File: config.mk
export PLATFORM = ihp-sg13g2
export DESIGN_NAME = fround_arbiter
export DESIGN_NICKNAME = d
export VERILOG_FILES = /design/src/rtl/fround_arbiter.sv
export SDC_FILE = /design/constraint.sdc
export NUM_CORES = 1
export LEC_CHECK = 0
export BUFFER_PORTS_ARGS = -buffer_cell sg13g2_buf_1
export CORE_ASPECT_RATIO = 1.75
export CORE_MARGIN = 20
export CORE_UTILIZATION = 45
export DETAILED_ROUTE_END_ITERATION = 6
export PLACE_DENSITY = 0.86
export SLEW_MARGIN = 20
export SYNTH_ARGS = -nofsm -noshare
export SYNTH_HDL_FRONTEND = slang
export SYNTH_SLANG_ARGS = --single-unit
File: constraint.sdc
create_clock -name clk_i -period 3.5 [get_ports clk_i]
set_clock_uncertainty 0.1 [all_clocks]
set_input_delay 0.35 -clock clk_i [delete_from_list [all_inputs] [get_ports clk_i]]
set_output_delay 0.35 -clock clk_i [all_outputs]
set_load 0.02 [all_outputs]
File: src/rtl/fround_arbiter.sv
// Round-robin arbiter sharing one combinational FRound rounder among NUM_REQ FPU units.
// Optional grant/inexact statistics counters are enabled by defining FROUND_ARB_STATS_EN.
module fround_arbiter #(
  parameter int unsigned NUM_REQ = 3,
  parameter int unsigned TAG_W   = 5
) (
  input  logic                     clk_i,
  input  logic                     rstn_i,
  input  logic                     flush_i,
  input  logic [2:0]               frm_i,
  input  logic [NUM_REQ-1:0]       req_valid_i,
  output logic [NUM_REQ-1:0]       req_ready_o,
  input  logic [NUM_REQ-1:0]       req_sign_i,
  input  logic [32*NUM_REQ-1:0]    req_sig_i,
  input  logic [8*NUM_REQ-1:0]     req_exp_i,
  input  logic [3*NUM_REQ-1:0]     req_rm_i,
  input  logic [TAG_W*NUM_REQ-1:0] req_tag_i,
  output logic                     rnd_sign_o,
  output logic [31:0]              rnd_sig_o,
  output logic [7:0]               rnd_exp_o,
  output logic [2:0]               rnd_rm_o,
  input  logic [22:0]              rnd_sig_i,
  input  logic [7:0]               rnd_exp_i,
  output logic                     res_valid_o,
  input  logic                     res_ready_i,
  output logic                     res_sign_o,
  output logic [22:0]              res_sig_o,
  output logic [7:0]               res_exp_o,
  output logic [TAG_W-1:0]         res_tag_o,
  output logic [4:0]               res_flags_o,
  output logic                     res_illegal_o
`ifdef FROUND_ARB_STATS_EN
  ,
  output logic [16*NUM_REQ-1:0]    stat_grants_o,
  output logic [15:0]              stat_inexact_o
`endif
);

  localparam int unsigned PTR_W = (NUM_REQ > 1) ? $clog2(NUM_REQ) : 1;

  logic [PTR_W-1:0]   ptr;
  logic [PTR_W-1:0]   grant_idx;
  logic [PTR_W-1:0]   ptr_next;
  logic [NUM_REQ-1:0] grant;
  logic               grant_any;
  logic               accept;
  logic [2:0]         rm_sel;
  logic [2:0]         rm_res;
  logic               illegal;
  logic [TAG_W-1:0]   tag_sel;
  logic [4:0]         flags_d;

  // Round-robin search starting at ptr; first valid requester wins.
  always_comb begin
    logic [PTR_W:0] cand;
    grant_any = 1'b0;
    grant_idx = '0;
    cand      = '0;
    for (int unsigned i = 0; i < NUM_REQ; i++) begin
      cand = {1'b0, ptr} + (PTR_W+1)'(i);
      if (cand >= (PTR_W+1)'(NUM_REQ)) cand = cand - (PTR_W+1)'(NUM_REQ);
      if (!grant_any && req_valid_i[cand[PTR_W-1:0]]) begin
        grant_any = 1'b1;
        grant_idx = cand[PTR_W-1:0];
      end
    end
    grant = '0;
    for (int unsigned k = 0; k < NUM_REQ; k++) begin
      if (grant_any && (PTR_W'(k) == grant_idx)) grant[k] = 1'b1;
    end
  end

  // Field mux; grant_idx stays 0 with no grant, so requester 0 is presented.
  always_comb begin
    rnd_sign_o = req_sign_i[0];
    rnd_sig_o  = req_sig_i[31:0];
    rnd_exp_o  = req_exp_i[7:0];
    rm_sel     = req_rm_i[2:0];
    tag_sel    = req_tag_i[TAG_W-1:0];
    for (int unsigned k = 0; k < NUM_REQ; k++) begin
      if (PTR_W'(k) == grant_idx) begin
        rnd_sign_o = req_sign_i[k];
        rnd_sig_o  = req_sig_i[32*k +: 32];
        rnd_exp_o  = req_exp_i[8*k +: 8];
        rm_sel     = req_rm_i[3*k +: 3];
        tag_sel    = req_tag_i[TAG_W*k +: TAG_W];
      end
    end
  end

  // Dynamic rm resolution; reserved encodings trap and fall back to RTZ.
  always_comb begin
    rm_res   = (rm_sel == 3'b111) ? frm_i : rm_sel;
    illegal  = (rm_res >= 3'b101);
    rnd_rm_o = illegal ? 3'b001 : rm_res;
  end

  always_comb begin
    accept      = grant_any && (!res_valid_o || res_ready_i) && !flush_i;
    req_ready_o = accept ? grant : '0;
    ptr_next    = (grant_idx == PTR_W'(NUM_REQ - 1)) ? '0 : grant_idx + PTR_W'(1);
    flags_d     = illegal ? 5'b0
                          : {2'b00, (rnd_exp_i == 8'hFF), 1'b0, (|rnd_sig_o[7:0])};
  end

  // One-entry output register and round-robin pointer.
  always_ff @(posedge clk_i or negedge rstn_i) begin
    if (!rstn_i) begin
      res_valid_o   <= 1'b0;
      res_sign_o    <= 1'b0;
      res_sig_o     <= '0;
      res_exp_o     <= '0;
      res_tag_o     <= '0;
      res_flags_o   <= '0;
      res_illegal_o <= 1'b0;
      ptr           <= '0;
    end else if (flush_i) begin
      res_valid_o <= 1'b0;
      ptr         <= '0;
    end else if (accept) begin
      res_valid_o   <= 1'b1;
      res_sign_o    <= rnd_sign_o;
      res_sig_o     <= rnd_sig_i;
      res_exp_o     <= rnd_exp_i;
      res_tag_o     <= tag_sel;
      res_flags_o   <= flags_d;
      res_illegal_o <= illegal;
      ptr           <= ptr_next;
    end else if (res_valid_o && res_ready_i) begin
      res_valid_o <= 1'b0;
    end
  end

`ifdef FROUND_ARB_STATS_EN
  logic [15:0] grant_cnt [NUM_REQ];
  logic [15:0] inexact_cnt;

  // Saturating per-requester grant and inexact counters.
  always_ff @(posedge clk_i or negedge rstn_i) begin
    if (!rstn_i) begin
      for (int unsigned k = 0; k < NUM_REQ; k++) grant_cnt[k] <= '0;
      inexact_cnt <= '0;
    end else if (flush_i) begin
      for (int unsigned k = 0; k < NUM_REQ; k++) grant_cnt[k] <= '0;
      inexact_cnt <= '0;
    end else if (accept) begin
      for (int unsigned k = 0; k < NUM_REQ; k++) begin
        if (grant[k] && (grant_cnt[k] != 16'hFFFF)) grant_cnt[k] <= grant_cnt[k] + 16'd1;
      end
      if (flags_d[0] && (inexact_cnt != 16'hFFFF)) inexact_cnt <= inexact_cnt + 16'd1;
    end
  end

  always_comb begin
    stat_grants_o = '0;
    for (int unsigned k = 0; k < NUM_REQ; k++) stat_grants_o[16*k +: 16] = grant_cnt[k];
    stat_inexact_o = inexact_cnt;
  end
`endif

endmodule
---- Word-level counts from Yosys, hierarchy flattened ----
Index checks and enable logic that the tools add are counted.
operators by class
  mux-type cells .......................... 38
  add/subtract/negate cells ............... 6
  equal/unequal tests ..................... 5
  bitwise operators ....................... 1
  order comparisons ....................... 7
  reductions and logical operators ........ 18
operators with widths
  operator                                                    count
  2-to-1 mux 32 bit                                           2
  2-to-1 mux 2 bit                                            9
  2-to-1 mux 3 bit                                            6
  2-to-1 mux 8 bit                                            2
  2-to-1 mux 1 bit                                            14
  2-to-1 mux 5 bit                                            2
  less-than comparator 2 x 3 -> 1 bit, second input constant  3
  equality test 8 bit, second input constant                  1
  logical AND 1 bit                                           8
  OR reduction 8 bit                                          1
  binary-select mux 1 bit (select 2 bit)                      3
  >= comparator 3 x 2 -> 1 bit, second input constant         2
  subtractor 2 bit, second input constant                     3
  zero test 1 bit                                             4
  adder 2 x 1 -> 3 bit, second input constant                 1
  adder 2 x 2 -> 3 bit, second input constant                 1
  equality test 3 bit, second input constant                  1
  >= comparator 3 bit, second input constant                  1
  nonzero test 3 bit                                          1
  adder 2 x 1 -> 2 bit, second input constant                 1
  equality test 1 x 2 -> 1 bit, first input constant          1
  equality test 2 bit, first input constant                   1
  equality test 2 bit, second input constant                  1
  >= comparator 2 bit, second input constant                  1
  5 further kinds                                             5
storage, ports and cells
  output and inout bits ................... 91
  input bits .............................. 188
  register bits after elaboration ......... 46
  logic and storage cells ................. 83

---- Longest topological paths before layout ----
Gate-level depths: netlist of run 1.
  word-level depth ........................ 18
  depth in mapped cells ................... 9
  mapped depth without buffers ............ 7

---- Least setup slack after synthesis of run 1 ----
No wires, ideal clock.
  path kind ............................... input port to output port
  start point ............................. input port req_valid_i[0]
  end point ............................... output port rnd_exp_o[0]
  buffers on the path ..................... 4
  cell stages on the path ................. 8
  setup slack ............................. 1.591 ns
  required time ........................... 3.050 ns
  arrival ................................. 1.459 ns
  path through ............................ buf_8 -> a21o_1 -> a221oi_1 -> buf_4 -> buf_2 -> buf_2 -> mux2_1 -> mux2_1
between the ends
  cells in the longest elaborated chain, start to end .. 12
  elaborated cells between the ends (all ways) .. 19
  classes of those cells .................. eq/ne: 2; mux: 13; reduce/logical: 4
RTL lines
  element                                 line  text
  from (decl)                             11    input logic [NUM_REQ-1:0] req_valid_i,
  binary-select mux 1 bit (select 2 bit)  62    if (!grant_any && req_valid_i[cand[PTR_W-1:0]]) begin
  2-to-1 mux 1 bit (implied by the code)  62
  2-to-1 mux 1 bit                        62
  zero test 1 bit                         62
  logical AND 1 bit                       62
  2-to-1 mux 1 bit                        62
  zero test 1 bit                         62
  logical AND 1 bit                       62
  2-to-1 mux 2 bit (*)                    62
  equality test 1 x 2 -> 1 bit            81    if (PTR_W'(k) == grant_idx) begin
  2-to-1 mux 8 bit                        81
  2-to-1 mux 8 bit (*)                    81
  to (decl)                               20    output logic [7:0] rnd_exp_o,
Mark *: on every way between the ends. The rest lies on a longest branch, timed or not. The select of a mux whose other input is x is not followed.

---- Final worst setup path of run 1 ----
  start point ............................. input port req_valid_i[2]
  end point ............................... output port rnd_exp_o[4]
Same word-level chain as after synthesis.

==> metrics.md, run 1 <==
| Metric | Value |
|---|---|
| Status | `complete, no violations` |
| CTS resizes | `0` |
| CP cell instances | `buf_1 -> a21o_1 -> a221oi_1 -> buf_1 -> buf_2 -> buf_2 -> mux2_1 -> mux2_1 -> buf_1` |
| Slew headroom | `80.0%` |
| Final hold vios | `0` |
| Simple-Gate Fraction of Synth Area | `7.14%` |
| Hpwl dp | `16500 um` |
| Routed wire per std cell | `31.7 um` |
| Multi-input logic area | `2960 um^2` |
| DRC | `0` |
| Max-slew violation count | `0` |
| Critical Path AT | `2.04 ns` |
| Final RePlAce weighted congestion | `0.687` |
| Setup bufs post-CTS | `0` |
| Via count | `3129` |
| Site Rows | `37` |
| Total Wirelength | `18100 um` |
| Required time worst endpoint | `3.05 ns` |
| # IOs | `279` |
| Chip height | `184 um` |
| Worst skew pair latency | `0.17 ns` |
| F_max | `402 MHz` |
| Post-synthesis xor/xnor area fraction | `0%` |
| DRT iter0 DRCs | `154` |
| Synth-to-Final Area Change | `42.8%` |
| Sequential area share after synthesis | `39.6%` |
| GRT Overall Usage | `10.9%` |
| Setup CP Type | `primary input to output pin` |
| H-Tree Depth | `3` |
| Worst Hold Class | `flop to flop` |
| Die Width | `122 um` |
| CP max stage cell | `a221oi_1` |
| Area occupied by registers | `2110 um^2` |
| Hold slack | `0.180 ns` |
| Clock-pin slew on the worst setup and hold paths | `0.03 ns` |
| Synth Instances | `273` |
| Vias in the first global route | `3242` |
| Grt ovf | `0` |
| Post-synthesis cell type count | `28` |
| Die Area | `22400 um^2` |
| Peak VDD IR | `0.00119 V` |
| Clock Root Buffer | `buf_8` |
| Post-synthesis compound-gate area fraction | `6.86%` |
| Max-fanout violation count | `0` |
| Largest family of logic cells by synthesized area | `multiplexers` |
| Core ar. | `11400 um^2` |
| Most Crowded Layer GR | `Metal2` |
| Initial Util | `46.6%` |
| Post-DRT Antenna Nets | `0` |
| Cell area power density | `203 nW/um^2` |
| Initial antenna violation count | `0` |
| CP max stage delay | `0.40 ns` |
| Mapped Avg Cell Area | `19.5 um^2` |
| Max Buffers Root-to-Sink | `2` |
| Metal3 Track Usage GR | `17.2%` |
| Vias per cell | `5.48` |
| Hold_buf cts | `0` |
| Most Frequent Cell on Critical Path | `buf_1` |
| Ratio of cells with drive above 1 in the final layout | `2.98%` |
| Mapped cell area | `5310 um^2` |
| Tap cells | `0` |
| Ys Warns | `1` |
| Mux share of post-synthesis cell area | `41.7%` |
| Num CTS Buffers | `9` |
| First-pass GRT wire length | `25600 um` |
| Metal4 usage | `0.350%` |
| First-pass iteration count of the detailed router | `4` |
| Minimum clock period | `2.49 ns` |
| Antenna diodes | `0` |
| Final nets | `756` |
| TritonCTS clock tree | `done` |
| Synthesized flop and latch total | `43` |
| Largest net degree at the start of global routing | `9` |
| Setup Viol. Count Final | `0` |
| Crit end category | `output pin` |
| Leak pwr | `290 nW` |
| RSZ-0062 raised after global routing | `no` |
| Worst Path Max Fanout | `8` |
| Number of max-cap violations | `0` |
| Period Utilization, post-route | `71.1%` |
| Port bufs | `275` |
| Metal2 Resource Use GR | `27.0%` |
| Tightest Pin Transition | `0.500 ns` |
| Startpoint Class | `primary input` |
| Sink Count | `43` |
| Layout filler cell count | `561` |
| Total negative slack | `0 ns` |
layer usage:
metal   routed length [um]  vias to the layer above
Metal1                   -                     1615
Metal2                9090                     1412
Metal3                8370                      102
Metal4                 624                        0
Metal5                   0                        -
placed cells by master, fill, tap and decap left out, types with 3 or more instances in the layout:
master and count:
nand3b_1 3, a21o_1 4, inv_1 16, nand2b_1 3, buf_2 4, mux2_1 120, nand2_1 9, dfrbpq_1 43
a22oi_1 11, a21oi_1 7, nor3_1 5, buf_1 298, o21ai_1 8, buf_8 9, nor2_1 9, tielo 3
synth_stat cells:
cell type | number | area [um^2]
buf_4 | 1 | 14.5
dfrbpq_1 | 43 | 2110
tielo | 1 | 7.26
nand3_1 | 1 | 9.07
nor2_1 | 9 | 65.3
nor3_1 | 5 | 45.4
or3_1 | 2 | 25.4
a21oi_1 | 7 | 63.5
nand4_1 | 2 | 21.8
or4_1 | 1 | 14.5
mux2_1 | 120 | 2180
nand2_1 | 9 | 65.3
and2_1 | 2 | 18.1
a21o_1 | 4 | 50.8
buf_8 | 1 | 23.6
buf_1 | 12 | 87.1
and3_1 | 1 | 12.7
mux2_2 | 2 | 39.9
inv_1 | 11 | 59.9
o21ai_1 | 8 | 72.6
buf_2 | 6 | 54.4
a21oi_2 | 2 | 29.0
a221oi_1 | 2 | 29.0
or2_1 | 2 | 18.1
nand3b_1 | 3 | 38.1
a22oi_1 | 11 | 119
nand2b_1 | 3 | 27.2
nor2b_1 | 2 | 18.1
registers in the layout, summed over array words and instances (netlist names):
signal         count
res_flags_o        2
res_sig_o         23
res_sign_o         1
res_illegal_o      1
res_tag_o          5
res_exp_o          8
res_valid_o        1
ptr                2
cells by family (layout without fill, tap and decap cells):
family,after synthesis,count (layout)
AND/OR/NAND/NOR,42,42
flip-flops,43,43
buffers and inverters,31,327
AO/OA/AOI/OAI,34,34
other,1,3
multiplexers,122,122
through the flow:
step | utilization (%) | area [um^2] | power (mW) | instances | setup slack (ns)
after floorplan | - | 5330 | 1.05 | 275 | 1.59
after global placement | 64.4 | 7350 | 1.22 | 557 | 1.11
after detailed placement | 64.4 | 7350 | 1.23 | 557 | 1.03
after CTS | 66.5 | 7590 | 1.55 | 571 | 1.02
after global routing | 66.5 | 7590 | 1.60 | 571 | 0.895
final | 66.5 | 7590 | 1.54 | 571 | 1.01
where the power goes:
| part | switching (mW) | internal [mW] |
|---|---|---|
| sequential | 0.0232 | 0.751 |
| clock | 0.121 | 0.193 |
| combinational | 0.241 | 0.208 |
| total | 0.386 | 1.15 |
final timing paths:
kind / start / to / slack [ns] / depth (start not counted)
worst max register to register: ptr[1]$_DFFE_PN0P_ / res_tag_o[4]$_DFFE_PN0P_ / 1.46 / 8
worst min register to register: res_flags_o[2]$_DFFE_PN0P_ / res_flags_o[2]$_DFFE_PN0P_ / 0.18 / 2
min in group asynchronous: rstn_i / res_flags_o[0]$_DFFE_PN0P_ / 0.35 / 1
max in group asynchronous: rstn_i / res_sig_o[6]$_DFFE_PN0P_ / 2.43 / 3
worst min-delay path: res_flags_o[2]$_DFFE_PN0P_ / res_flags_o[2]$_DFFE_PN0P_ / 0.18 / 2
worst max-delay path: req_valid_i[2] / rnd_exp_o[4] / 1.01 / 9
worst max-delay path: cells and delay by family:
| kind | cells | cell delay [ns] |
|---|---|---|
| AO/OA/AOI/OAI | 2 | 0.53 |
| buffers and inverters | 5 | 0.85 |
| multiplexers | 2 | 0.31 |
area by class of cell:
cell class                 instances  share of cell area (%)
clock buffer                       9                    2.80
tie                                3                   0.287
inverter                          11                   0.789
sequential                        43                    27.8
clock inverter                     5                   0.359
timing repair buffer             302                    29.0
multi-input combinational        198                    39.0
No activity file was read; power rests on OpenSTA's default activity.
==> run 2, diff against run 1 <==
--- a/config.mk
+++ b/config.mk
@@ -8,9 +8,9 @@
 export BUFFER_PORTS_ARGS = -buffer_cell sg13g2_buf_1
 export CORE_ASPECT_RATIO = 1.75
 export CORE_MARGIN = 20
-export CORE_UTILIZATION = 45
+export CORE_UTILIZATION = 37
 export DETAILED_ROUTE_END_ITERATION = 6
-export PLACE_DENSITY = 0.86
+export PLACE_DENSITY = 0.75
 export SLEW_MARGIN = 20
 export SYNTH_ARGS = -nofsm -noshare
 export SYNTH_HDL_FRONTEND = slang
==> constraint.sdc (replaced) <==
create_clock -name clk_i -period 2.2 [get_ports clk_i]
set_clock_uncertainty 0.1 [all_clocks]
set_input_delay 0.22 -clock clk_i [delete_from_list [all_inputs] [get_ports clk_i]]
set_output_delay 0.22 -clock clk_i [all_outputs]
set_load 0.02 [all_outputs]
==> metrics.md, run 2 (same netlist as run 1, synthesis figures left out) <==
| Metric | Value |
|---|---|
| Worst Hold Class | `primary input to flop` |
| Port bufs | `275 (unchanged)` |
| Routed wire per std cell | `31.9 um (+0.80%)` |
| Max Buffers Root-to-Sink | `2 (unchanged)` |
| Hold Crit Start | `flush_i` |
| Reg2reg setup slack | `0.36 ns (-1.10 ns)` |
| Vias per cell | `5.41 (-1.2%)` |
| First-pass GRT wire length | `26300 um (+2.6%)` |
| Die Width | `131 um (+6.9%)` |
| Initial antenna violation count | `0 (unchanged)` |
| CP top delay family | `buffers and inverters` |
| Period Utilization, post-route | `91.2%` |
| Status | `complete, no violations` |
| Setup bufs post-CTS | `0 (unchanged)` |
| Commonest non-fill, non-tap cells in the layout | `buf_1 (303), mux2_1 (120), dfrbpq_1 (43)` |
| Peak VDD IR | `0.00504 V (+320%)` |
| Reg-to-Reg End | `res_tag_o[0]$_DFFE_PN0P_` |
| Max-slew violation count | `0 (unchanged)` |
| Largest regs | `res_sig_o x23, res_exp_o x8, res_tag_o x5` |
| Clock Root Buffer | `buf_8` |
| Total negative slack | `0 ns (unchanged)` |
| Sink of the worst hold path | `res_valid_o$_DFFE_PN0P_` |
| Final core utilization | `54.7% (-12 points)` |
| Hold_buf cts | `0 (unchanged)` |
| Largest register by flop count | `res_sig_o` |
| Core ar. | `14000 um^2 (+23%)` |
| Clock-pin slew on the worst setup and hold paths | `0.03 ns (about the same)` |
| Final hold vios | `0 (unchanged)` |
| Ratio of cells with drive above 1 in the final layout | `3.12% (+0.14 points)` |
| Final RePlAce weighted congestion | `0.685 (-0.38%)` |
| F_max | `499 MHz` |
| Chip height | `199 um (+8.0%)` |
| Metal3 Track Usage GR | `14.9% (-2.3 points)` |
| Most Crowded Layer GR | `Metal2` |
| Worst skew pair latency | `0.17 ns (about the same)` |
| Clock Power Share | `20.7% (+0.2 points)` |
| Setup CP Type | `flop to output pin` |
| Leak pwr | `442 nW (+52%)` |
| # IOs | `279 (unchanged)` |
| Int Power | `1.84 mW (+59%)` |
| Setup Viol. Count Final | `0 (unchanged)` |
| Antenna diodes | `0 (unchanged)` |
| Die Area | `25900 um^2 (+16%)` |
| Metal2 Resource Use GR | `24.8% (-2.1 points)` |
| Site Rows | `41 (+11%)` |
| GRT Overall Usage | `9.59% (-1.3 points)` |
| Required time worst endpoint | `1.88 ns (-1.17 ns)` |
| Worst slack at placement | `0.275 ns (-0.753 ns)` |
| Max-fanout violation count | `0 (unchanged)` |
| Vias in the first global route | `3291 (+1.5%)` |
| Switch share | `25.3% (+0.17 points)` |
| Pwr Total | `2.46 mW (+60%)` |
| Slew headroom | `90.2% (+10 points)` |
| Comb power frac | `29.1% (about the same)` |
| Reg power frac | `50.2% (about the same)` |
| Hold path depth | `2 (unchanged)` |
| RR Startpoint | `ptr[1]$_DFFE_PN0P_` |
| Via count | `3124 (-0.16%)` |
| Initial Util | `38.0% (-8.6 points)` |
| Total Wirelength | `18400 um (+1.9%)` |
| First-pass iteration count of the detailed router | `4 (unchanged)` |
| Commonest non-fill, non-tap cell in the layout | `buf_1` |
| DRC | `0 (unchanged)` |
| Critical Path AT | `1.69 ns (-0.35 ns)` |
| Max reg flops | `23 (unchanged)` |
| CP max stage delay | `0.22 ns (-0.18 ns)` |
| CP max stage cell | `dfrbpq_1` |
| Metal4 usage | `0% (-0.35 points)` |
| CP bufs+invs | `4 (-1)` |
| Hpwl dp | `16700 um (+1.3%)` |
| Hold slack | `0.131 ns (-0.0497 ns)` |
| Reg2Reg Depth | `9 (+1)` |
| H-Tree Depth | `3 (unchanged)` |
| Minimum clock period | `2.01 ns` |
| Final nets | `762 (+0.79%)` |
| Post-DRT Antenna Nets | `0 (unchanged)` |
| Grt ovf | `0 (unchanged)` |
| Crit end category | `output pin` |
| CP cell instances | `a21o_1 -> a221oi_1 -> buf_2 -> buf_2 -> buf_1 -> mux2_1 -> mux2_1 -> buf_1` |
| Worst Path Max Fanout | `8 (unchanged)` |
| DRT iter0 DRCs | `105 (-32%)` |
| Tap cells | `0 (unchanged)` |
| Sink Count | `43 (unchanged)` |
| Startpoint Class | `flop` |
| CTS resizes | `0 (unchanged)` |
| Cell area power density | `322 nW/um^2 (+59%)` |
| Tightest Pin Transition | `0.246 ns (-0.254 ns)` |
| RSZ-0062 raised after global routing | `no` |
| Number of max-cap violations | `0 (unchanged)` |
| Largest net degree at the start of global routing | `9 (unchanged)` |
| TritonCTS clock tree | `done` |
| Switching power total | `0.621 mW (+61%)` |
| Num CTS Buffers | `9 (unchanged)` |
| Synth-to-Final Area Change | `43.8%` |
| Worst setup slack after layout | `0.195 ns (-0.819 ns)` |
run 2: changes by cell type in the layout (fill, tap and decap cells not counted):
cell,change
buf_1,+5
buf_4,+2
buf_2,-1
run 2: power groups by stage:
stage | Combinational (mW) | Clock (mW) | Sequential, mW
floorplan | 0.370 | 0 | 1.30
global placement | 0.708 | 0 | 1.24
detailed placement | 0.721 | 0 | 1.24
CTS | 0.724 | 0.520 | 1.24
global route | 0.771 | 0.547 | 1.24
finish | 0.716 | 0.508 | 1.23
run 2: worst reg2reg max path, delay by kind of cell (launching register included):
kind	cells	stage delay [ns]
buf+inv	4	0.70
mux	3	0.41
compound gates	2	0.28
flops	1	0.22
run 2: stage by stage:
stage                     cells  cell area [um^2]
after floorplan             275              5330
final                       577              7640
after CTS                   577              7640
after global placement      563              7400
after detailed placement    563              7400
after global routing        577              7640
run 2: per-layer routing:
metal | wire, um | vias to the layer above
Metal3 | 8420 | 72
Metal4 | 447 | 0
Metal5 | 0 | -
Metal2 | 9550 | 1426
Metal1 | - | 1626
run 2: worst max path at each step:
stage	start	end	slack [ns]	cells after the start
2_1_floorplan	req_valid_i[0]	rnd_exp_o[0]	0.55	8
3_3_place_gp	req_valid_i[2]	rnd_sig_o[10]	0.34	9
3_5_place_dp	req_valid_i[2]	res_tag_o[0]$_DFFE_PN0P_	0.27	10
4_1_cts	ptr[1]$_DFFE_PN0P_	rnd_exp_o[5]	0.18	8
5_1_grt	ptr[1]$_DFFE_PN0P_	rnd_exp_o[5]	0.07	8
6_report	ptr[1]$_DFFE_PN0P_	rnd_exp_o[5]	0.19	8
run 2: cell type report:
class	count	area, um^2
Fill cell	783	6340
Multi-Input combinational cell	198	2960
Timing Repair Buffer	308	2260
Sequential cell	43	2110
Clock buffer	9	212
Inverter	11	59.9
Clock inverter	5	27.2
Tie cell	3	21.8
==> run 3, diff against run 2 <==
--- a/config.mk
+++ b/config.mk
@@ -5,7 +5,7 @@
 export SDC_FILE = /design/constraint.sdc
 export NUM_CORES = 1
 export LEC_CHECK = 0
-export BUFFER_PORTS_ARGS = -buffer_cell sg13g2_buf_1
+export BUFFER_PORTS_ARGS = -buffer_cell sg13g2_buf_4
 export CORE_ASPECT_RATIO = 1.75
 export CORE_MARGIN = 20
 export CORE_UTILIZATION = 37
==> metrics.md, run 3 (same netlist as run 1, synthesis figures left out) <==
| Metric | Value |
|---|---|
| Status | `complete, no violations` |
| Initial Util | `38.0% (unchanged)` |
| Final RePlAce weighted congestion | `0.710 (+3.8%)` |
| Hold_buf cts | `0 (unchanged)` |
| Post-DRT Antenna Nets | `0 (unchanged)` |
| Number of max-cap violations | `0 (unchanged)` |
| Num CTS Buffers | `9 (unchanged)` |
| Period Utilization, post-route | `91.4% (+0.23 points)` |
| Ratio of cells with drive above 1 in the final layout | `50.6% (+47 points)` |
| First-pass GRT wire length | `29400 um (+12%)` |
| CP endpoint | `rnd_exp_o[4]` |
| Chip height | `199 um (unchanged)` |
| Clock-pin slew on the worst setup and hold paths | `0.03 ns (about the same)` |
| # IOs | `279 (unchanged)` |
| Vias in the first global route | `3457 (+5.0%)` |
| Worst Hold Class | `primary input to flop` |
| Total Wirelength | `21100 um (+15%)` |
| Hpwl dp | `19200 um (+15%)` |
| Peak VDD IR | `0.00252 V (-50%)` |
| Final cell count without fillers | `577 (unchanged)` |
| Sink Count | `43 (unchanged)` |
| Crit end category | `output pin` |
| Minimum clock period | `2.01 ns (+0.00510 ns)` |
| GRT Overall Usage | `11.1% (+1.5 points)` |
| Final hold vios | `0 (unchanged)` |
| Initial antenna violation count | `0 (unchanged)` |
| Largest regs | `res_sig_o x23, res_exp_o x8, res_tag_o x5` |
| Commonest non-fill, non-tap cell in the layout | `buf_4` |
| DRT iter0 DRCs | `187 (+78%)` |
| Cell area power density | `283 nW/um^2 (-12%)` |
| Die Area | `25900 um^2 (unchanged)` |
| DRC | `0 (unchanged)` |
| Routed wire per std cell | `36.6 um (+15%)` |
| Slew headroom | `82.4% (-7.8 points)` |
| Grt ovf | `0 (unchanged)` |
| Vias per cell | `5.41 (about the same)` |
| Placed Instances | `563 (unchanged)` |
| Largest net degree at the start of global routing | `9 (unchanged)` |
| CP cell instances | `a21o_1 -> a221oi_1 -> buf_2 -> buf_1 -> mux2_1 -> mux2_1 -> buf_4` |
| Worst Path Max Fanout | `8 (unchanged)` |
| CP max stage cell | `a221oi_1` |
| Die Width | `131 um (unchanged)` |
| Final nets | `762 (unchanged)` |
| Clock Root Buffer | `buf_8` |
| Port bufs | `275 (unchanged)` |
| Max reg flops | `23 (unchanged)` |
| Leak pwr | `374 nW (-16%)` |
| RSZ-0062 raised after global routing | `no` |
| RR Startpoint | `ptr[1]$_DFFE_PN0P_` |
| Via count | `3122 (-0.064%)` |
| Antenna diodes | `0 (unchanged)` |
| Required time worst endpoint | `1.88 ns (about the same)` |
| H-Tree Depth | `3 (unchanged)` |
| Hold slack | `0.0848 ns (-0.0459 ns)` |
| F_max | `497 MHz (-0.25%)` |
| Worst setup startpoint | `ptr[1]$_DFFE_PN0P_` |
| Synth-to-Final Area Change | `81.2%` |
| Reg2reg setup slack | `0.39 ns (+0.03 ns)` |
| Site Rows | `41 (unchanged)` |
| First-pass iteration count of the detailed router | `4 (unchanged)` |
| Critical Path AT | `1.69 ns (about the same)` |
| Setup CP Type | `flop to output pin` |
| Core ar. | `14000 um^2 (unchanged)` |
| Reg2Reg Depth | `8 (-1)` |
| CTS resizes | `0 (unchanged)` |
| Worst skew pair latency | `0.17 ns (about the same)` |
| Setup bufs post-CTS | `0 (unchanged)` |
| CP max stage delay | `0.29 ns (+0.07 ns)` |
| Max Buffers Root-to-Sink | `2 (unchanged)` |
| Tap cells | `0 (unchanged)` |
| Commonest non-fill, non-tap cells in the layout | `buf_4 (275), mux2_1 (120), dfrbpq_1 (43)` |
| Most Frequent Cell on Critical Path | `mux2_1` |
| Tightest Pin Transition | `0.442 ns (+0.196 ns)` |
| Max-slew violation count | `0 (unchanged)` |
| Pwr Total | `2.72 mW (+11%)` |
| Total negative slack | `0 ns (unchanged)` |
| Startpoint Class | `flop` |
| Setup Viol. Count Final | `0 (unchanged)` |
| TritonCTS clock tree | `done` |
| Reg-to-Reg End | `res_flags_o[0]$_DFFE_PN0P_` |
| Max-fanout violation count | `0 (unchanged)` |
| Largest register by flop count | `res_sig_o` |
## run 3: changes by cell type in the layout (fill, tap and decap cells not counted)
cell,delta
buf_1,-274
buf_4,+273
buf_2,+1
## run 3: cell type report
| class | instances | area (um^2) |
|---|---|---|
| repair buffers | 308 | 4240 |
| tie cells | 3 | 21.8 |
| flip-flops and latches | 43 | 2110 |
| multi-input cells | 198 | 2960 |
| clock buffers | 9 | 212 |
| inverters | 11 | 59.9 |
| clock inverters | 5 | 27.2 |
| fillers | 667 | 4360 |
## run 3: power breakdown
part / internal (mW) / total (mW) / switching [mW]
Sequential: 1.19 / 1.24 / 0.0442
Combinational: 0.576 / 0.974 / 0.398
Clock: 0.307 / 0.510 / 0.202
Total: 2.08 / 2.72 / 0.645
## run 3: how the worst min path moves through the flow
stage	start	end	slack (ns)	cells past startpoint
after global routing	flush_i	res_valid_o$_DFFE_PN0P_	0.07	2
after global placement	res_flags_o[2]$_DFFE_PN0P_	res_flags_o[2]$_DFFE_PN0P_	0.18	2
final	flush_i	res_valid_o$_DFFE_PN0P_	0.08	2
after floorplan	flush_i	res_valid_o$_DFFE_PN0P_	0.17	1
after detailed placement	res_flags_o[2]$_DFFE_PN0P_	res_flags_o[2]$_DFFE_PN0P_	0.19	2
after CTS	flush_i	res_valid_o$_DFFE_PN0P_	0.08	2
## run 3: through the flow
stage	instance area [um^2]	utilization (%)	setup slack, ns
floorplan	5330	-	0.551
CTS	9630	68.8	0.170
detailed placement	9390	67.1	0.325
global placement	9390	67.1	0.370
finish	9630	68.8	0.189
global route	9630	68.8	0.0457
## run 3: worst max-delay path, delay by kind of cell, from the launching register on
family,cells,cell delay [ns]
DFF,1,0.22
buffers and inverters,3,0.52
muxes,2,0.33
AOI/OAI and AO/OA,2,0.44
## run 3: metal layers
metal   GRT usage (%)  routed length (um)  up-vias
Metal1              -                   -     1630
Metal2           28.8               11300     1432
Metal3           16.8                9280       60
Metal4          0.500                 578        0
Metal5              0                   0        -
